This design was run with a modified .lib file in place of the original IHP SG13G2 PDK's. Gate delays, capacitances and power were changed (see the excerpt below), so these are not the results of the original IHP SG13G2. The PDK's .lef, .gds and wire RC files are unchanged.

--- src/rtl/noise_detector_window.sv ---
// noise_detector_window
// Two-stage salt-and-pepper noise detector for one WIN-pixel filter window.
// S1 registers the per-pixel noisy flags. S2 registers the flags, their
// popcount, the centre flag and the all-noisy flag. Both stages advance
// together whenever the output register is empty or being drained.
// A saturating counter tallies transferred results whose centre is noisy.
module noise_detector_window #(
    parameter int PIX_W  = 8,
    parameter int WIN    = 9,
    parameter int MODE   = 2,
    parameter int FCNT_W = 20,
    localparam int CW    = $clog2(WIN + 1)
) (
    input  logic                 clk,
    input  logic                 rst,
    input  logic [WIN*PIX_W-1:0] win_pix,
    input  logic [PIX_W-1:0]     lo_th,
    input  logic [PIX_W-1:0]     hi_th,
    input  logic                 in_valid,
    output logic                 in_ready,
    input  logic                 frame_clr,
    output logic [WIN-1:0]       flags,
    output logic [CW-1:0]        noise_cnt,
    output logic                 centre_noisy,
    output logic                 all_noisy,
    output logic                 out_valid,
    input  logic                 out_ready,
    output logic [FCNT_W-1:0]    frame_cnt
);

    localparam int C = WIN / 2;

    // Which conditions count as noise in this build.
    localparam logic USE_PEPPER = (MODE != 1);
    localparam logic USE_SALT   = (MODE != 0);

    logic                 adv;
    logic [WIN-1:0]       det_flags;
    logic                 s1_valid_reg;
    logic [WIN-1:0]       s1_flags_reg;
    logic [CW-1:0]        cnt_next;
    logic                 out_valid_reg;
    logic [WIN-1:0]       flags_reg;
    logic [CW-1:0]        noise_cnt_reg;
    logic                 centre_noisy_reg;
    logic                 all_noisy_reg;
    logic [FCNT_W-1:0]    frame_cnt_reg;
    logic                 xfer;

    // The whole pipeline moves when the output slot is free or emptying;
    // in_ready never looks at in_valid.
    assign adv      = !out_valid_reg || out_ready;
    assign in_ready = adv;
    assign xfer     = out_valid_reg && out_ready;

    // Per-pixel detection against the thresholds present at accept time;
    // a pixel matching both conditions is simply flagged once.
    for (genvar gi = 0; gi < WIN; gi++) begin : g_det
        logic [PIX_W-1:0] pix;
        logic             pepper;
        logic             salt;
        assign pix    = win_pix[gi*PIX_W +: PIX_W];
        assign pepper = (pix <= lo_th);
        assign salt   = (pix >= hi_th);
        assign det_flags[gi] = (USE_PEPPER && pepper) || (USE_SALT && salt);
    end

    // Stage 1: capture the raw flags and the window valid bit.
    always_ff @(posedge clk) begin
        if (rst) begin
            s1_valid_reg <= 1'b0;
            s1_flags_reg <= '0;
        end else if (adv) begin
            s1_valid_reg <= in_valid;
            s1_flags_reg <= det_flags;
        end
    end

    // Popcount of the stage-1 flags feeding stage 2.
    always_comb begin
        cnt_next = '0;
        for (int i = 0; i < WIN; i++) begin
            cnt_next = cnt_next + CW'(s1_flags_reg[i]);
        end
    end

    // Stage 2: output register; holds everything steady while stalled.
    always_ff @(posedge clk) begin
        if (rst) begin
            out_valid_reg    <= 1'b0;
            flags_reg        <= '0;
            noise_cnt_reg    <= '0;
            centre_noisy_reg <= 1'b0;
            all_noisy_reg    <= 1'b0;
        end else if (adv) begin
            out_valid_reg    <= s1_valid_reg;
            flags_reg        <= s1_flags_reg;
            noise_cnt_reg    <= cnt_next;
            centre_noisy_reg <= s1_flags_reg[C];
            all_noisy_reg    <= (cnt_next == CW'(WIN));
        end
    end

    // Frame counter: clear beats increment; sticks at all-ones instead of wrapping.
    always_ff @(posedge clk) begin
        if (rst) begin
            frame_cnt_reg <= '0;
        end else if (frame_clr) begin
            frame_cnt_reg <= '0;
        end else if (xfer && centre_noisy_reg && (frame_cnt_reg != {FCNT_W{1'b1}})) begin
            frame_cnt_reg <= frame_cnt_reg + 1'b1;
        end
    end

    assign out_valid    = out_valid_reg;
    assign flags        = flags_reg;
    assign noise_cnt    = noise_cnt_reg;
    assign centre_noisy = centre_noisy_reg;
    assign all_noisy    = all_noisy_reg;
    assign frame_cnt    = frame_cnt_reg;

endmodule
--- config.mk ---
export PLATFORM = ihp-sg13g2
export DESIGN_NAME = noise_detector_window
export DESIGN_NICKNAME = d
export VERILOG_FILES = /design/src/rtl/noise_detector_window.sv
export SDC_FILE = /design/constraint.sdc
export NUM_CORES = 1
export LEC_CHECK = 0
export ABC_AREA = 1
export ABC_CLOCK_PERIOD_IN_PS = 3950
export BUFFER_PORTS_ARGS = -buffer_cell sg13g2_buf_2
export CORE_UTILIZATION = 31
export DETAILED_ROUTE_END_ITERATION = 8
export LIB_FILES = /design/modified/sg13g2_stdcell_typ_1p20V_25C.lib
export SLEW_MARGIN = 20
export SYNTH_ARGS = -nofsm -noshare
export SYNTH_HDL_FRONTEND = slang
export SYNTH_SLANG_ARGS = --single-unit
--- constraint.sdc ---
create_clock -name clk -period 3.95 [get_ports clk]
set_input_delay 0.395 -clock clk [delete_from_list [all_inputs] [get_ports clk]]
set_output_delay 0.395 -clock clk [all_outputs]
set_load 0.02 [all_outputs]
--- ihp-sg13g2_excerpts/config.mk ---
# Some lines of ihp-sg13g2/config.mk
# The design's config.mk overrides what is set with ?=.
export DONT_USE_CELLS += \
sg13g2_lgcp_1 \
sg13g2_sighold \
sg13g2_slgcp_1 \
sg13g2_dfrbp_2
export IO_PLACER_V ?= Metal2
export IO_PLACER_H ?= Metal3
export CORE_MARGIN ?= 17.5
export PLACE_DENSITY ?= 0.65
export MIN_ROUTING_LAYER    ?= Metal2
export MAX_ROUTING_LAYER    ?= Metal5
--- ihp-sg13g2_excerpts/tech.lef ---
# Some lines of ihp-sg13g2/lef/sg13g2_tech.lef
LAYER Metal2
  TYPE ROUTING ;
  DIRECTION VERTICAL ;
  PITCH 0.48 ;
  WIDTH 0.20 ;
END Metal2
LAYER Metal3
  TYPE ROUTING ;
  DIRECTION HORIZONTAL ;
  PITCH 0.42 ;
  WIDTH 0.20 ;
END Metal3
LAYER Metal4
  TYPE ROUTING ;
  DIRECTION VERTICAL ;
  PITCH 0.48 ;
  WIDTH 0.20 ;
END Metal4
LAYER Metal5
  TYPE ROUTING ;
  DIRECTION HORIZONTAL ;
  PITCH 0.42 ;
  WIDTH 0.20 ;
END Metal5
# Some lines of ihp-sg13g2/lef/sg13g2_stdcell.lef
SITE CoreSite
  CLASS CORE ;
  SIZE 0.48 BY 3.78 ;
END CoreSite
--- ihp-sg13g2_excerpts/setRC.tcl ---
# Some lines of ihp-sg13g2/setRC.tcl
# kohm/um and pF/um, for estimates until the routed wires are extracted.
set_layer_rc -layer Metal2 -resistance 2.53519E-03 -capacitance 1.69121E-04
set_layer_rc -layer Metal3 -resistance 1.54329E-03 -capacitance 1.82832E-04
set_layer_rc -layer Metal4 -resistance 6.31424E-04 -capacitance 1.66454E-04
set_layer_rc -layer Metal5 -resistance 6.84051E-04 -capacitance 8.57431E-05
set_wire_rc -signal -resistance 2.07259E-03 -capacitance 1.73072E-04
set_wire_rc -clock -resistance 2.48603E-03 -capacitance 1.44812E-04
--- ihp-sg13g2_excerpts/modified/cells.lib ---
/* modified .lib: these are not the original PDK's values */
/* An excerpt, not the whole library; the values are the modified ones that the flow read. Cells:
   for some kinds of gate, the type with the most instances after synthesis (run 1). Some cells of
   the worst setup path after layout (run 1) are included. Some of that path's arcs have their delay
   table, with only the index points near the path's slews and loads. The other tables are samples,
   cut to their first index points. Everything else is left out. */
/* /design/modified/sg13g2_stdcell_typ_1p20V_25C.lib (modified) */
library (sg13g2_stdcell_typ_1p20V_25C) {
  delay_model : table_lookup;
  capacitive_load_unit (1,pf);
  leakage_power_unit : "1pW";
  time_unit : "1ns";
  voltage_unit : "1V";
  nom_voltage : 1.2;
  power_lut_template (POWER_7x7ds1) {
    variable_1 : input_transition_time;
    variable_2 : total_output_net_capacitance;
  }
  lu_table_template (TIMING_DELAY_7x7ds1) {
    variable_1 : input_net_transition;
    variable_2 : total_output_net_capacitance;
  }
  power_lut_template (passive_POWER_7x1ds1) {
    variable_1 : input_transition_time;
  }
  cell (sg13g2_a22oi_1) {
    area : 10.8486;
    cell_leakage_power : 55.546;
    pin (Y) {
      direction : "output";
      function : "!((A1*A2)+(B1*B2))";
      max_capacitance : 0.3;
      timing () {
        related_pin : "A1";
        timing_sense : negative_unate;
        timing_type : combinational;
        cell_rise (TIMING_DELAY_7x7ds1) {
          index_1 ("0.0186, 0.0966");
          index_2 ("0.001, 0.0234, 0.039");
          values ( \
            "0.0519123, 0.178128, 0.264711", \
            "0.0787469, 0.210102, 0.297043" \
          );
        }
      }
      internal_power () {
        related_pin : "B2";
        rise_power (POWER_7x7ds1) {
          index_1 ("0.0186, 0.0966, 0.174");
          index_2 ("0.001, 0.0234, 0.039");
          values ( \
            "0.00388742, 0.0042545, 0.00423678", \
            "0.00348961, 0.00391481, 0.00400557", \
            "0.00356833, 0.00388565, 0.00387283" \
          );
        }
      }
    }
    pin (A1) {
      direction : "input";
      capacitance : 0.00341397;
    }
    pin (A2) {
      direction : "input";
      capacitance : 0.00340526;
    }
    pin (B1) {
      direction : "input";
      capacitance : 0.00334166;
    }
    pin (B2) {
      direction : "input";
      capacitance : 0.00331693;
    }
  }
  cell (sg13g2_and3_1) {
    area : 12.7008;
    cell_leakage_power : 111.463;
    pin (X) {
      direction : "output";
      function : "(A*B*C)";
      max_capacitance : 0.3;
      timing () {
        related_pin : "A";
        timing_sense : positive_unate;
        timing_type : combinational;
        cell_rise (TIMING_DELAY_7x7ds1) {
          index_1 ("0.0186, 0.0966, 0.174");
          index_2 ("0.001, 0.0234");
          values ( \
            "0.0961934, 0.177094", \
            "0.130219, 0.211665", \
            "0.154988, 0.238077" \
          );
        }
      }
    }
    pin (A) {
      direction : "input";
      capacitance : 0.00299215;
    }
    pin (B) {
      direction : "input";
      capacitance : 0.002967;
    }
    pin (C) {
      direction : "input";
      capacitance : 0.00297653;
    }
  }
  cell (sg13g2_buf_1) {
    area : 7.2576;
    cell_leakage_power : 45.23;
    pin (X) {
      direction : "output";
      function : "A";
      max_capacitance : 0.3;
      timing () {
        related_pin : "A";
        timing_sense : positive_unate;
        timing_type : combinational;
        cell_fall (TIMING_DELAY_7x7ds1) {
          index_1 ("0.0186, 0.0966");
          index_2 ("0.001, 0.0234, 0.039");
          values ( \
            "0.0542792, 0.111128, 0.147057", \
            "0.0880457, 0.1464, 0.182398" \
          );
        }
      }
    }
    pin (A) {
      direction : "input";
      capacitance : 0.0027387;
    }
  }
  cell (sg13g2_dfrbpq_1) {
    area : 48.9888;
    cell_leakage_power : 301.204;
    pin (Q) {
      direction : "output";
      function : "IQ";
      max_capacitance : 0.3;
      timing () {
        related_pin : "CLK";
        timing_sense : non_unate;
        timing_type : rising_edge;
        cell_rise (TIMING_DELAY_7x7ds1) {
          index_1 ("0.0186, 0.0966");
          index_2 ("0.0234, 0.039");
          values ( \
            "0.150658, 0.180113", \
            "0.176597, 0.206131" \
          );
        }
      }
    }
    pin (CLK) {
      direction : "input";
      capacitance : 0.00310204;
      internal_power () {
        rise_power (passive_POWER_7x1ds1) {
          index_1 ("0.0186, 0.0966, 0.174");
          values ( \
            "0.0167911, 0.016204, 0.0162441" \
          );
        }
      }
    }
    pin (D) {
      direction : "input";
      capacitance : 0.00158997;
    }
    pin (RESET_B) {
      direction : "input";
      capacitance : 0.00569706;
    }
    ff (IQ,IQN) {
      clear : "RESET_B'";
      clocked_on : "CLK";
      next_state : "D";
    }
  }
  cell (sg13g2_inv_1) {
    area : 5.4432;
    cell_leakage_power : 24.5712;
    pin (Y) {
      direction : "output";
      function : "!(A)";
      max_capacitance : 0.3;
      timing () {
        related_pin : "A";
        timing_sense : negative_unate;
        timing_type : combinational;
        cell_rise (TIMING_DELAY_7x7ds1) {
          index_1 ("0.0186, 0.0966, 0.174");
          index_2 ("0.001, 0.0234, 0.039");
          values ( \
            "0.0119275, 0.0492402, 0.0743195", \
            "0.0231034, 0.0738798, 0.0999584", \
            "0.0286864, 0.0933974, 0.122517" \
          );
        }
      }
    }
    pin (A) {
      direction : "input";
      capacitance : 0.00301082;
    }
  }
  cell (sg13g2_nand2_1) {
    area : 7.2576;
    cell_leakage_power : 60.1217;
    pin (Y) {
      direction : "output";
      function : "!(A*B)";
      max_capacitance : 0.3;
    }
    pin (A) {
      direction : "input";
      capacitance : 0.00343426;
    }
    pin (B) {
      direction : "input";
      capacitance : 0.00354396;
    }
  }
  cell (sg13g2_nand3_1) {
    area : 9.072;
    pin (Y) {
      direction : "output";
      function : "!(A*B*C)";
      max_capacitance : 0.3;
      timing () {
        related_pin : "A";
        timing_sense : negative_unate;
        timing_type : combinational;
        cell_fall (TIMING_DELAY_7x7ds1) {
          index_1 ("0.0966, 0.174, 0.3294");
          index_2 ("0.001, 0.0234");
          values ( \
            "0.0645612, 0.201885", \
            "0.0796389, 0.234666", \
            "0.100576, 0.289423" \
          );
        }
      }
    }
    pin (A) {
      direction : "input";
      capacitance : 0.00342693;
    }
    pin (B) {
      direction : "input";
      capacitance : 0.00358129;
    }
    pin (C) {
      direction : "input";
      capacitance : 0.00354521;
    }
  }
  cell (sg13g2_nor2_1) {
    area : 7.2576;
    cell_leakage_power : 42.291;
    pin (Y) {
      direction : "output";
      function : "!(A+B)";
      max_capacitance : 0.3;
      timing () {
        related_pin : "B";
        timing_sense : negative_unate;
        timing_type : combinational;
        cell_rise (TIMING_DELAY_7x7ds1) {
          index_1 ("0.0186, 0.0966, 0.174, 0.3294");
          index_2 ("0.001, 0.0234, 0.039");
          values ( \
            "0.0223295, 0.105767, 0.162526", \
            "0.0367405, 0.128008, 0.18483", \
            "0.0445247, 0.148963, 0.206595", \
            "0.0551481, 0.185766, 0.249357" \
          );
        }
      }
      internal_power () {
        related_pin : "B";
        rise_power (POWER_7x7ds1) {
          index_1 ("0.0186, 0.0966");
          index_2 ("0.001, 0.0234");
          values ( \
            "0.00201821, 0.00239569", \
            "0.00194284, 0.00216684" \
          );
        }
      }
    }
    pin (A) {
      direction : "input";
      capacitance : 0.00428736;
    }
    pin (B) {
      direction : "input";
      capacitance : 0.00411587;
    }
  }
  cell (sg13g2_o21ai_1) {
    area : 9.072;
    cell_leakage_power : 65.8528;
    pin (Y) {
      direction : "output";
      function : "!((A1+A2)*B1)";
      max_capacitance : 0.3;
      timing () {
        related_pin : "A1";
        timing_sense : negative_unate;
        timing_type : combinational;
        cell_rise (TIMING_DELAY_7x7ds1) {
          index_1 ("0.0186, 0.0966, 0.174");
          index_2 ("0.001, 0.0234, 0.039");
          values ( \
            "0.0728572, 0.243753, 0.360773", \
            "0.10393, 0.279075, 0.396402", \
            "0.124134, 0.309304, 0.427061" \
          );
        }
      }
    }
    pin (A1) {
      direction : "input";
      capacitance : 0.00472017;
    }
    pin (A2) {
      direction : "input";
      capacitance : 0.00467684;
    }
    pin (B1) {
      direction : "input";
      capacitance : 0.00449348;
    }
  }
  cell (sg13g2_tiehi) {
    area : 7.2576;
    cell_leakage_power : 32.517;
    pin (L_HI) {
      direction : "output";
      function : "1";
    }
  }
  cell (sg13g2_xnor2_1) {
    area : 14.5152;
    cell_leakage_power : 87.6452;
    pin (Y) {
      direction : "output";
      function : "!(A^B)";
      max_capacitance : 0.3;
      timing () {
        related_pin : "A";
        timing_sense : non_unate;
        timing_type : combinational;
        cell_rise (TIMING_DELAY_7x7ds1) {
          index_1 ("0.0186, 0.0966, 0.174");
          index_2 ("0.001, 0.0234");
          values ( \
            "0.0375333, 0.128626", \
            "0.0565371, 0.150822", \
            "0.0683426, 0.169993" \
          );
        }
      }
    }
    pin (A) {
      direction : "input";
      capacitance : 0.00528448;
    }
    pin (B) {
      direction : "input";
      capacitance : 0.00478301;
    }
  }
}
(results with the modified .lib)
The excerpt's cells in the synthesized netlist (run 1):

Cells by type
* inv_1: number 137, area 745.7 um^2
* nor2_1: number 123, area 892.7 um^2
* a22oi_1: number 76, area 824.5 um^2
* dfrbpq_1: number 45, area 2204.5 um^2
* buf_1: number 29, area 210.5 um^2
* nand2_1: number 29, area 210.5 um^2
* xnor2_1: number 18, area 261.3 um^2
* nand3_1: number 11, area 99.8 um^2
* o21ai_1: number 3, area 27.2 um^2
* and3_1: number 2, area 25.4 um^2
* tiehi: number 1, area 7.3 um^2
* types not in the excerpt (14): number 223, area 2280.7 um^2
* total: number 697, area 7790.0 um^2

Cell delays on the worst setup path of the routed design (run 1):

Loads are pin plus wire capacitance. Wire resistance can move a delay away from a plain table lookup.

* path type: reg-to-reg
* launch clock arrival: 0.1850 ns

Arcs
* dfrbpq_1: timing arc CLK to Q, edge in and out rise to rise, wire delay to the input 0.0000 ns, input slew 0.0309 ns, load capacitance 0.0275 pF, cell delay 0.1623 ns, output arrival 0.3474 ns
* nand2_2: timing arc A to Y, edge in and out rise to fall, wire delay to the input 0.0002 ns, input slew 0.0797 ns, load capacitance 0.0259 pF, cell delay 0.1000 ns, output arrival 0.4476 ns
* nor4_2: timing arc D to Y, edge in and out fall to rise, wire delay to the input 0.0002 ns, input slew 0.0877 ns, load capacitance 0.0139 pF, cell delay 0.1020 ns, output arrival 0.5498 ns
* nand3_1: timing arc A to Y, edge in and out rise to fall, wire delay to the input 0.0002 ns, input slew 0.1101 ns, load capacitance 0.0224 pF, cell delay 0.2010 ns, output arrival 0.7510 ns
* nor4_2: timing arc D to Y, edge in and out fall to rise, wire delay to the input 0.0002 ns, input slew 0.1946 ns, load capacitance 0.0132 pF, cell delay 0.1171 ns, output arrival 0.8683 ns
* nand3_1: timing arc A to Y, edge in and out rise to fall, wire delay to the input 0.0001 ns, input slew 0.1153 ns, load capacitance 0.0164 pF, cell delay 0.1652 ns, output arrival 1.0336 ns
* nor4_2: timing arc D to Y, edge in and out fall to rise, wire delay to the input 0.0002 ns, input slew 0.1516 ns, load capacitance 0.0133 pF, cell delay 0.1109 ns, output arrival 1.1446 ns
* nand2_2: timing arc A to Y, edge in and out rise to fall, wire delay to the input 0.0001 ns, input slew 0.1123 ns, load capacitance 0.0184 pF, cell delay 0.0919 ns, output arrival 1.2367 ns
* nor4_2: timing arc D to Y, edge in and out fall to rise, wire delay to the input 0.0002 ns, input slew 0.0727 ns, load capacitance 0.0232 pF, cell delay 0.1349 ns, output arrival 1.3717 ns
* buf_1: timing arc A to X, edge in and out rise to rise, wire delay to the input 0.0003 ns, input slew 0.1555 ns, load capacitance 0.0457 pF, cell delay 0.2343 ns, output arrival 1.6063 ns
* nor2b_1: timing arc A to Y, edge in and out rise to fall, wire delay to the input 0.0002 ns, input slew 0.1968 ns, load capacitance 0.0199 pF, cell delay 0.0914 ns, output arrival 1.6979 ns
* buf_1: timing arc A to X, edge in and out fall to fall, wire delay to the input 0.0001 ns, input slew 0.0707 ns, load capacitance 0.0355 pF, cell delay 0.1622 ns, output arrival 1.8602 ns
* nor2_1: timing arc B to Y, edge in and out fall to rise, wire delay to the input 0.0002 ns, input slew 0.1189 ns, load capacitance 0.0049 pF, cell delay 0.0553 ns, output arrival 1.9158 ns
* nor3_1: timing arc C to Y, edge in and out rise to fall, wire delay to the input 0.0000 ns, input slew 0.0465 ns, load capacitance 0.0034 pF, cell delay 0.0243 ns, output arrival 1.9401 ns

* data arrival time: 1.9401 ns
* required time: 4.0543 ns
* slack: 2.1142 ns

(results with the modified .lib)
==> reports/metrics.csv, run 1 <==
stage;metric;value;unit
clock_tree;H-tree level count;3;
final_layout;ANT cells;0;
floorplan;die area;0.03746;mm^2
global_route;vias in the first global route;4923;
setup_path;Arr. time, crit path;1.94;ns
synthesis;Seq cells post-synth;45;
drt;WL final;19780;um
floorplan;starting density of the core;0.3184;
clock_tree;Clock Latency Late Sink;0.19;ns
floorplan;num ports;130;
sta;TNS Setup;0;ns
worst_hold_path;Min-Delay Path Class;flop to flop;
synthesis;Yosys cell types;25;
clock_tree;clock buffer count from CTS;9;
sta;Slew headroom;0.8550;
global_route;Most Crowded Layer GR;Metal2;
clock_tree;Root Driver;buf_8;
final_layout;Largest register FFs;20;
drt;Vias per Instance;5.389;
drt;via count;4796;
setup_path;Max Fanout on Critical Path;8;
setup_path;Critical Path RT;4.05;ns
drt;Detail Route Antenna Nets;0;
power_and_ir_drop;Leakage;522.2;nW
synthesis;Synth top area share;0.2830;
clock_tree;clock transition at the registers of the reported paths;0.03;ns
global_route;Metal3 Use GR;0.1126;
clock_tree;Post-CTS Setup Bufs;0;
sta;Final Hold Fails;0;
sta;fin. max-slew vios;0;
final_layout;most frequent cells in the layout;137 x inv_1, 132 x buf_2, 123 x nor2_1;
clock_tree;Hold-fix buffers, CTS;0;
floorplan;Well Taps;0;
drt;DRT Pass-1 Iters;4;
outcome;status;finished clean;
clock_tree;post-cts resize count;0;
drt;DRT iter0 DRCs;242;
final_layout;commonest non-fill, non-tap cell in the layout;inv_1;
clock_tree;CTS tree;done;
clock_tree;maximum buffer depth of the clock tree;2;
power_and_ir_drop;P per Cell Area;174.9;mW/mm^2
sta;max-fanout violation count;0;
floorplan;width of the die;193.6;um
power_and_ir_drop;peak supply drop;0.003111;V
power_and_ir_drop;Flop pwr share;0.604;
synthesis;Post-Synthesis Cells;697;
power_and_ir_drop;Clk pwr share;0.180;
drt;WL/cell;22.22;um
sta;RSZ-0062 raised after global routing;false;
clock_tree;number of clock sinks;45;
global_route;Metal2 Track Usage GR;0.1771;
synthesis;top post-synthesis cells by area;dfrbpq_1 28%, nor2_1 11%, a22oi_1 11%;
global_route;overflow left after global routing;0;
setup_path;Setup crit start kind;flop;
setup_path;crit path kind;flop to flop;
global_route;initial antenna violation count;0;
synthesis;Post-Syn Area;0.007793;mm^2
synthesis;leading area contributor after synthesis;dfrbpq_1;
final_layout;Finished Core Util;0.3905;
final_layout;share of layout cells above drive strength 1;0.1652;
run;Max Cap Viol;0;
sta;Final min period;1.836;ns
global_route;Total GRT Usage;0.07083;
sta;Fmax;544.7;MHz
sta;Slew @ Worst Pin;0.3636;ns
power_and_ir_drop;P_int;0.001324;W
sta;Layout Skew;0.002758;ns
global_route;Metal4 GRT Util;0;
place;Final HPWL DP;17050;um
floorplan;Die Y;193.6;um
power_and_ir_drop;switching power share of the total;0.2073;
place;GPL Wtd Cong;0.5510;
global_route;first-pass GRT wire length;31240;um
drt;# DRC;0;
floorplan;row cnt;41;
synthesis;mean post-synth cell area;11.18;um^2
sta;period utilization;0.4648;
power_and_ir_drop;power share of the combinational group;0.215;
final_layout;Final #Nets;982;
global_route;largest net degree at the start of global routing;9;
final_layout;Area Overhead vs Synth;22.63;%
synthesis;synthesis warning total;1;
floorplan;core area;0.02447;mm^2
place;number of port buffers;129;
power_and_ir_drop;Sw Pwr;0.0003465;W
sta;Final setup viols;0;
synthesis;Seq/Total Area, Yosys;0.2830;
setup_path;Crit. End Element;flop;
[area by class of cell]
type	instances	area (um^2)
multi-input combinational	483	4587
inverter	137	745.7
clock buffer	12	239.5
timing repair buffer	168	1453
fill	1691	14920
sequential	45	2205
tie	45	326.6
[metrics by stage]
stage,hold WS (ns),power [W],area (um^2),setup slack (ns),std cells
3_5_place_dp,0.2011,0.001379,9317,2.102,878
6_report,0.2055,0.001671,9556,2.114,890
3_3_place_gp,0.1997,0.001375,9317,2.188,878
4_1_cts,0.2079,0.001684,9556,2.107,890
2_1_floorplan,0.1913,0.001269,8112,2.417,741
5_1_grt,0.2185,0.001745,9556,1.927,890
[critical path, stage by stage (launching register included)]
cell and delay, ns:
dfrbpq_1 0.16, nand2_2 0.10, nor4_2 0.10, nand3_1 0.20
nor4_2 0.12, nand3_1 0.17, nor4_2 0.11, nand2_2 0.09
nor4_2 0.13, buf_1 0.23, nor2b_1 0.09, buf_1 0.16
nor2_1 0.06, nor3_1 0.02
[logic make-up after synthesis]
group,synth area share
simple gates,0.3449
buf+inv,0.1276
other cells,0.0009317
xor+xnor,0.03727
flops,0.2830
compound gates,0.2062
[final timing paths]
path                        startpoint                         to  slack (ns)  depth (start not counted)
max reg2reg  frame_cnt[0]$_SDFFE_PP0P_  frame_cnt[3]$_SDFFE_PP0P_        2.11                         13
max          frame_cnt[0]$_SDFFE_PP0P_  frame_cnt[3]$_SDFFE_PP0P_        2.11                         13
min              flags[7]$_SDFFE_PP0P_      flags[7]$_SDFFE_PP0P_        0.21                          2
min reg2reg      flags[7]$_SDFFE_PP0P_      flags[7]$_SDFFE_PP0P_        0.21                          2
[synthesized netlist by cell type, drive strengths merged]
master    n
dfrbpq   45
o21ai     3
and2      1
xor2      2
tiehi     1
buf      31
a22oi    76
xnor2    18
nor3     60
nor2    123
a221oi   27
nand2b    6
nor4     10
nand4     2
nand2    31
nor2b    68
inv     137
nand3b    3
nand3    11
and3      2
a21oi    40
[layer usage]
| layer | routed length [um] | up-vias |
|---|---|---|
| Metal4 | 485 | 0 |
| Metal5 | 0 | - |
| Metal3 | 8394 | 85 |
| Metal2 | 10900 | 2005 |
| Metal1 | - | 2706 |
[power by group through the flow]
| stage | clock network, W | registers (W) | logic (W) |
|---|---|---|---|
| 3_5_place_dp | 0 | 0.00102 | 0.000359 |
| 3_3_place_gp | 0 | 0.00102 | 0.000356 |
| 2_1_floorplan | 0 | 0.00103 | 0.000242 |
| 6_report | 0.000301 | 0.00101 | 0.000360 |
| 4_1_cts | 0.000312 | 0.00101 | 0.000361 |
| 5_1_grt | 0.000327 | 0.00101 | 0.000405 |
Note: power is estimated with default switching activity, not from simulation.
==> run 2, diff against run 1 <==
Settings changed: ABC_CLOCK_PERIOD_IN_PS 3950 to 1600.
Clock period 3.95 ns to 1.6 ns, I/O delays scaled along.
(results with the modified .lib)
==> reports/metrics.csv, run 2 (synthesis results as in run 1) <==
stage;metric;value;unit;change
setup_path;Crit. End Element;flop;;
final_layout;share of layout cells above drive strength 1;0.1667;;+0.001498
final_layout;most frequent cells in the layout;137 x inv_1, 134 x buf_2, 123 x nor2_1;;
clock_tree;CTS tree;done;;
sta;TNS Setup;0;ns;unchanged
power_and_ir_drop;Flop pwr share;0.604;;about the same
drt;DRT iter0 DRCs;262;;+8.3%
drt;# DRC;0;;unchanged
sta;Slew @ Worst Pin;0.2637;ns;-0.09986 ns
setup_path;internal reg-to-reg setup slack;0.12;ns;-2.00 ns
final_layout;Design Area, Final;0.009589;mm^2;+0.34%
floorplan;core area;0.02447;mm^2;unchanged
setup_path;critical path, cell by cell;nand2_2, nor4_2, nand3_1, nor4_2, nand3_1, nor4_2, nand2_2, nor4_2, buf_2, nor2_1, nor2_1, nor2b_1;;
floorplan;row cnt;41;;unchanged
global_route;largest net degree at the start of global routing;9;;unchanged
clock_tree;H-tree level count;3;;unchanged
global_route;vias in the first global route;4854;;-1.4%
global_route;first-pass GRT wire length;31300;um;+0.19%
drt;via count;4827;;+0.65%
power_and_ir_drop;P per Cell Area;431.2;mW/mm^2;+150%
setup_path;CP max-delay cell;buf_2;;
sta;fin. max-slew vios;0;;unchanged
outcome;status;finished clean;;
worst_hold_path;hold depth;2;;unchanged
sta;Final Hold Fails;0;;unchanged
clock_tree;maximum buffer depth of the clock tree;2;;unchanged
sta;Layout Skew;0.004000;ns;+0.001242 ns
sta;Final min period;1.481;ns;-0.3549 ns
final_layout;Area Overhead vs Synth;23.05;%;
clock_tree;post-cts resize count;0;;unchanged
power_and_ir_drop;switching power share of the total;0.2090;;+0.001746
global_route;initial antenna violation count;0;;unchanged
global_route;overflow left after global routing;0;;unchanged
floorplan;Die Y;193.6;um;unchanged
final_layout;Largest register FFs;20;;unchanged
setup_path;slowest cell delay on critical path;0.19;ns;-0.04 ns
power_and_ir_drop;Final Power;0.004134;W;+150%
clock_tree;Clock Latency Late Sink;0.19;ns;about the same
setup_path;Critical Path RT;1.71;ns;-2.34 ns
floorplan;width of the die;193.6;um;unchanged
setup_path;Arr. time, crit path;1.59;ns;-0.35 ns
drt;WL/cell;22.23;um;about the same
floorplan;num ports;130;;unchanged
sta;Slew headroom;0.8948;;+0.03983
setup_path;crit-path leading delay family;simple AND/OR/NAND/NOR gates;;
final_layout;Final #Nets;986;;+0.41%
drt;Vias per Instance;5.399;;+0.20%
power_and_ir_drop;power share of the combinational group;0.215;;about the same
clock_tree;Root Driver;buf_8;;
setup_path;R2R cell count;12;;-1
global_route;Total GRT Usage;0.07154;;+0.0007088
sta;period utilization;0.9256;;+0.4608
sta;RSZ-0062 raised after global routing;true;;
setup_path;Worst path depth;12;;-1
setup_path;crit path kind;flop to flop;;
power_and_ir_drop;peak supply drop;0.004803;V;+54%
floorplan;die area;0.03746;mm^2;unchanged
place;GPL Wtd Cong;0.5488;;-0.40%
drt;WL final;19880;um;+0.49%
clock_tree;number of clock sinks;45;;unchanged
worst_hold_path;Min-Delay Path Class;input port to flop;;
power_and_ir_drop;Sw Pwr;0.0008642;W;+150%
power_and_ir_drop;P_int;0.003270;W;+150%
final_layout;ANT cells;0;;unchanged
run;Max Cap Viol;0;;unchanged
place;number of port buffers;129;;unchanged
sta;Min Hold Slack;0.1106;ns;-0.09492 ns
clock_tree;clock buffer count from CTS;9;;unchanged
sta;Final WS setup;0.1191;ns;-1.995 ns
clock_tree;Hold-fix buffers, CTS;0;;unchanged
final_layout;commonest non-fill, non-tap cell in the layout;inv_1;;
setup_path;worst path bufs/invs;1;;-1
place;dpl cell area;0.009342;mm^2;+0.27%
setup_path;Setup crit start kind;flop;;
floorplan;starting density of the core;0.3184;;unchanged
place;Final HPWL DP;17160;um;+0.63%
setup_path;Crit path top cell by count;nor4_2;;
sta;max-fanout violation count;0;;unchanged
drt;Detail Route Antenna Nets;0;;unchanged
sta;Final setup viols;0;;unchanged
drt;DRT Pass-1 Iters;4;;unchanged
sta;Fmax;675.3;MHz;+24%
setup_path;Max Fanout on Critical Path;8;;unchanged
place;Setup WS pre-CTS;0.1099;ns;-1.992 ns
floorplan;Well Taps;0;;unchanged
power_and_ir_drop;Clk pwr share;0.181;;about the same
power_and_ir_drop;Leakage;520.0;nW;-0.42%
clock_tree;clock transition at the registers of the reported paths;0.03;ns;about the same
[run 2: path summary, 6_finish.rpt]
check | start | endpoint
max reg2reg | frame_cnt[0]$_SDFFE_PP0P_ | frame_cnt[5]$_SDFFE_PP0P_
min reg2reg | flags[3]$_SDFFE_PP0P_ | flags[3]$_SDFFE_PP0P_
max | frame_cnt[0]$_SDFFE_PP0P_ | frame_cnt[5]$_SDFFE_PP0P_
min | rst | flags[2]$_SDFFE_PP0P_
[run 2: routing by layer]
layer,vias to the layer above,wire [um],part of all wire,GRT usage
Metal5,-,0,0,0
Metal3,67,8472,0.43,0.1126
Metal4,0,425,0.021,0
Metal1,2709,-,-,-
Metal2,2051,10980,0.55,0.1803
[run 2: layout make-up]
| type | count | area, um^2 |
|---|---|---|
| tie | 45 | 326.6 |
| sequential | 45 | 2205 |
| timing repair buffer | 172 | 1486 |
| multi-input combinational | 483 | 4587 |
| inverter | 137 | 745.7 |
| clock buffer | 12 | 239.5 |
| fill | 1689 | 14890 |
[run 2: timing repair]
action	in CTS	in global routing
setup buffers	0	1
hold endpoints to repair	0	0
setup endpoints to repair	0	14
[run 2: through the flow]
stage	instances	utilization
global placement	881	0.3817
floorplan	741	-
CTS	893	0.3915
detailed placement	881	0.3817
finish	894	0.3918
global route	894	0.3918
[run 2: worst register-to-register path: stages (launching register included)]
cell and delay [ns]:
dfrbpq_1 0.16, nand2_2 0.10, nor4_2 0.10, nand3_1 0.13, nor4_2 0.11, nand3_1 0.15, nor4_2 0.11, nand2_2 0.09
nor4_2 0.13, buf_2 0.19, nor2_1 0.05, nor2_1 0.04, nor2b_1 0.05
[run 2: power groups by stage]
stage	clock, W	combinational (W)	sequential (W)
2_1_floorplan	0	0.000598	0.00254
3_3_place_gp	0	0.000880	0.00252
3_5_place_dp	0	0.000889	0.00252
4_1_cts	0.000776	0.000893	0.00250
5_1_grt	0.000815	0.00100	0.00250
6_report	0.000749	0.000889	0.00250
==> run 3, diff against run 2 <==
==> constraint.sdc (replaced) <==
create_clock -name clk -period 1.6 [get_ports clk]
set_input_delay 0.24 -clock clk [delete_from_list [all_inputs] [get_ports clk]]
set_output_delay 0.24 -clock clk [all_outputs]
set_load 0.02 [all_outputs]
(results with the modified .lib)
==> reports/metrics.csv, run 3 (synthesis results as in run 1) <==
stage;metric;value;unit;change
place;GPL Wtd Cong;0.5492;;about the same
setup_path;crit path kind;flop to flop;;
place;Final HPWL DP;17130;um;-0.16%
drt;# DRC;0;;unchanged
sta;Slew headroom;0.9075;;+0.01270
place;placed insts;884;;+0.34%
outcome;status;finished clean;;
global_route;largest net degree at the start of global routing;9;;unchanged
final_layout;Largest register FFs;20;;unchanged
power_and_ir_drop;Final Power;0.004131;W;about the same
drt;WL/cell;22.01;um;-1.0%
final_layout;commonest non-fill, non-tap cell in the layout;inv_1;;
sta;Layout Skew;0.003498;ns;-0.0005018 ns
sta;TNS Setup;0;ns;unchanged
run;Max Cap Viol;0;;unchanged
floorplan;num ports;130;;unchanged
clock_tree;CTS tree;done;;
power_and_ir_drop;Leakage;520.2;nW;about the same
final_layout;most frequent cells in the layout;137 x inv_1, 136 x buf_2, 122 x nor2_1;;
power_and_ir_drop;peak supply drop;0.007579;V;+58%
clock_tree;clock buffer count from CTS;9;;unchanged
global_route;overflow left after global routing;0;;unchanged
final_layout;Area Overhead vs Synth;25.10;%;
setup_path;Max Fanout on Critical Path;8;;unchanged
worst_hold_path;Min-Delay Path Class;input port to flop;;
drt;via count;4869;;+0.87%
clock_tree;number of clock sinks;45;;unchanged
floorplan;Die Y;193.6;um;unchanged
sta;Slew @ Worst Pin;0.2319;ns;-0.03184 ns
floorplan;Well Taps;0;;unchanged
sta;period utilization;0.9398;;+0.01422
final_layout;Final #Nets;998;;+1.2%
final_layout;ANT cells;0;;unchanged
clock_tree;maximum buffer depth of the clock tree;2;;unchanged
drt;Detail Route Antenna Nets;0;;unchanged
place;Setup WS pre-CTS;0.05545;ns;-0.05443 ns
setup_path;Arr. time, crit path;1.62;ns;+0.03 ns
clock_tree;Root Driver;buf_8;;
clock_tree;clock transition at the registers of the reported paths;0.03;ns;about the same
floorplan;core area;0.02447;mm^2;unchanged
floorplan;row cnt;41;;unchanged
final_layout;share of layout cells above drive strength 1;0.1766;;+0.009934
sta;Final Hold Fails;0;;unchanged
sta;RSZ-0062 raised after global routing;false;;
floorplan;width of the die;193.6;um;unchanged
sta;Final setup viols;0;;unchanged
clock_tree;H-tree level count;3;;unchanged
drt;Vias per Instance;5.374;;-0.47%
sta;fin. max-slew vios;0;;unchanged
sta;Final WS setup;0.09632;ns;-0.02276 ns
drt;DRT iter0 DRCs;221;;-16%
clock_tree;Clock Latency Late Sink;0.19;ns;about the same
final_layout;Finished Core Util;0.3983;;+0.006524
global_route;vias in the first global route;4903;;+1.0%
global_route;first-pass GRT wire length;31080;um;-0.69%
sta;max-fanout violation count;0;;unchanged
setup_path;Crit. End Element;flop;;
global_route;Total GRT Usage;0.07078;;-0.0007613
floorplan;die area;0.03746;mm^2;unchanged
drt;DRT Pass-1 Iters;4;;unchanged
place;number of port buffers;129;;unchanged
setup_path;Setup crit start kind;flop;;
sta;Fmax;665.0;MHz;-1.5%
setup_path;Critical Path RT;1.71;ns;about the same
power_and_ir_drop;P per Cell Area;423.8;mW/mm^2;-1.7%
final_layout;Finished Layout Cells;906;;+1.3%
global_route;initial antenna violation count;0;;unchanged
sta;Final min period;1.504;ns;+0.02276 ns
floorplan;starting density of the core;0.3184;;unchanged
clock_tree;Hold-fix buffers, CTS;0;;unchanged
drt;WL final;19940;um;+0.32%
run 3: changes by cell type in the layout (fill, tap and decap cells not counted), sizes merged:
cell  delta
buf     +12
run 3: through the flow:
stage | area (um^2) | hold slack [ns]
6_report | 9749 | 0.1985
5_1_grt | 9749 | 0.1857
2_1_floorplan | 8112 | 0.1913
3_3_place_gp | 9368 | 0.1982
3_5_place_dp | 9368 | 0.2010
4_1_cts | 9607 | 0.1887
run 3: final cells by class:
type / instances / area, um^2
sequential: 45 / 2210
multi-input combinational: 483 / 4594
clock buffer: 12 / 239.5
fill: 1657 / 14730
tie: 45 / 326.6
inverter: 137 / 745.7
timing repair buffer: 184 / 1633
run 3: worst max-delay path: stages (launching register included):
cell and delay, ns:
dfrbpq_2 0.14, nand2_2 0.08, nor4_2 0.12, nand3_1 0.15
nor4_2 0.12, nand3_1 0.17, nor4_2 0.12, nand2_2 0.09
nor4_2 0.13, buf_8 0.12, buf_8 0.09, nor2_2 0.02
nor2_1 0.03, nor2b_1 0.05
run 3: final timing paths:
kind | endpoint | slack, ns | start | cells past startpoint
worst max-delay path | frame_cnt[5]$_SDFFE_PP0P_ | 0.1 | frame_cnt[0]$_SDFFE_PP0P_ | 13
worst min-delay path | s1_valid_reg$_SDFFE_PP0P_ | 0.20 | in_valid | 3
worst min register to register | s1_valid_reg$_SDFFE_PP0P_ | 0.21 | s1_valid_reg$_SDFFE_PP0P_ | 2
worst max register to register | frame_cnt[5]$_SDFFE_PP0P_ | 0.1 | frame_cnt[0]$_SDFFE_PP0P_ | 13
run 3: report_power, final:
part | internal (W) | switching [W]
registers | 0.00246 | 0.0000367
clock network | 0.000431 | 0.000318
logic | 0.000384 | 0.000503
run 3: layer usage:
metal	wire, um	track usage	part of all wire	vias up
Metal1	-	-	-	2736
Metal2	10720	0.1787	0.54	2062
Metal3	8579	0.1112	0.43	71
Metal4	643	0	0.032	0
Metal5	0	0	0	-
run 3: what timing repair did:
action | 4_1_cts | 5_1_grt
resized for setup | 0 | 13
setup buffers | 0 | 10
setup endpoints to repair | 0 | 14
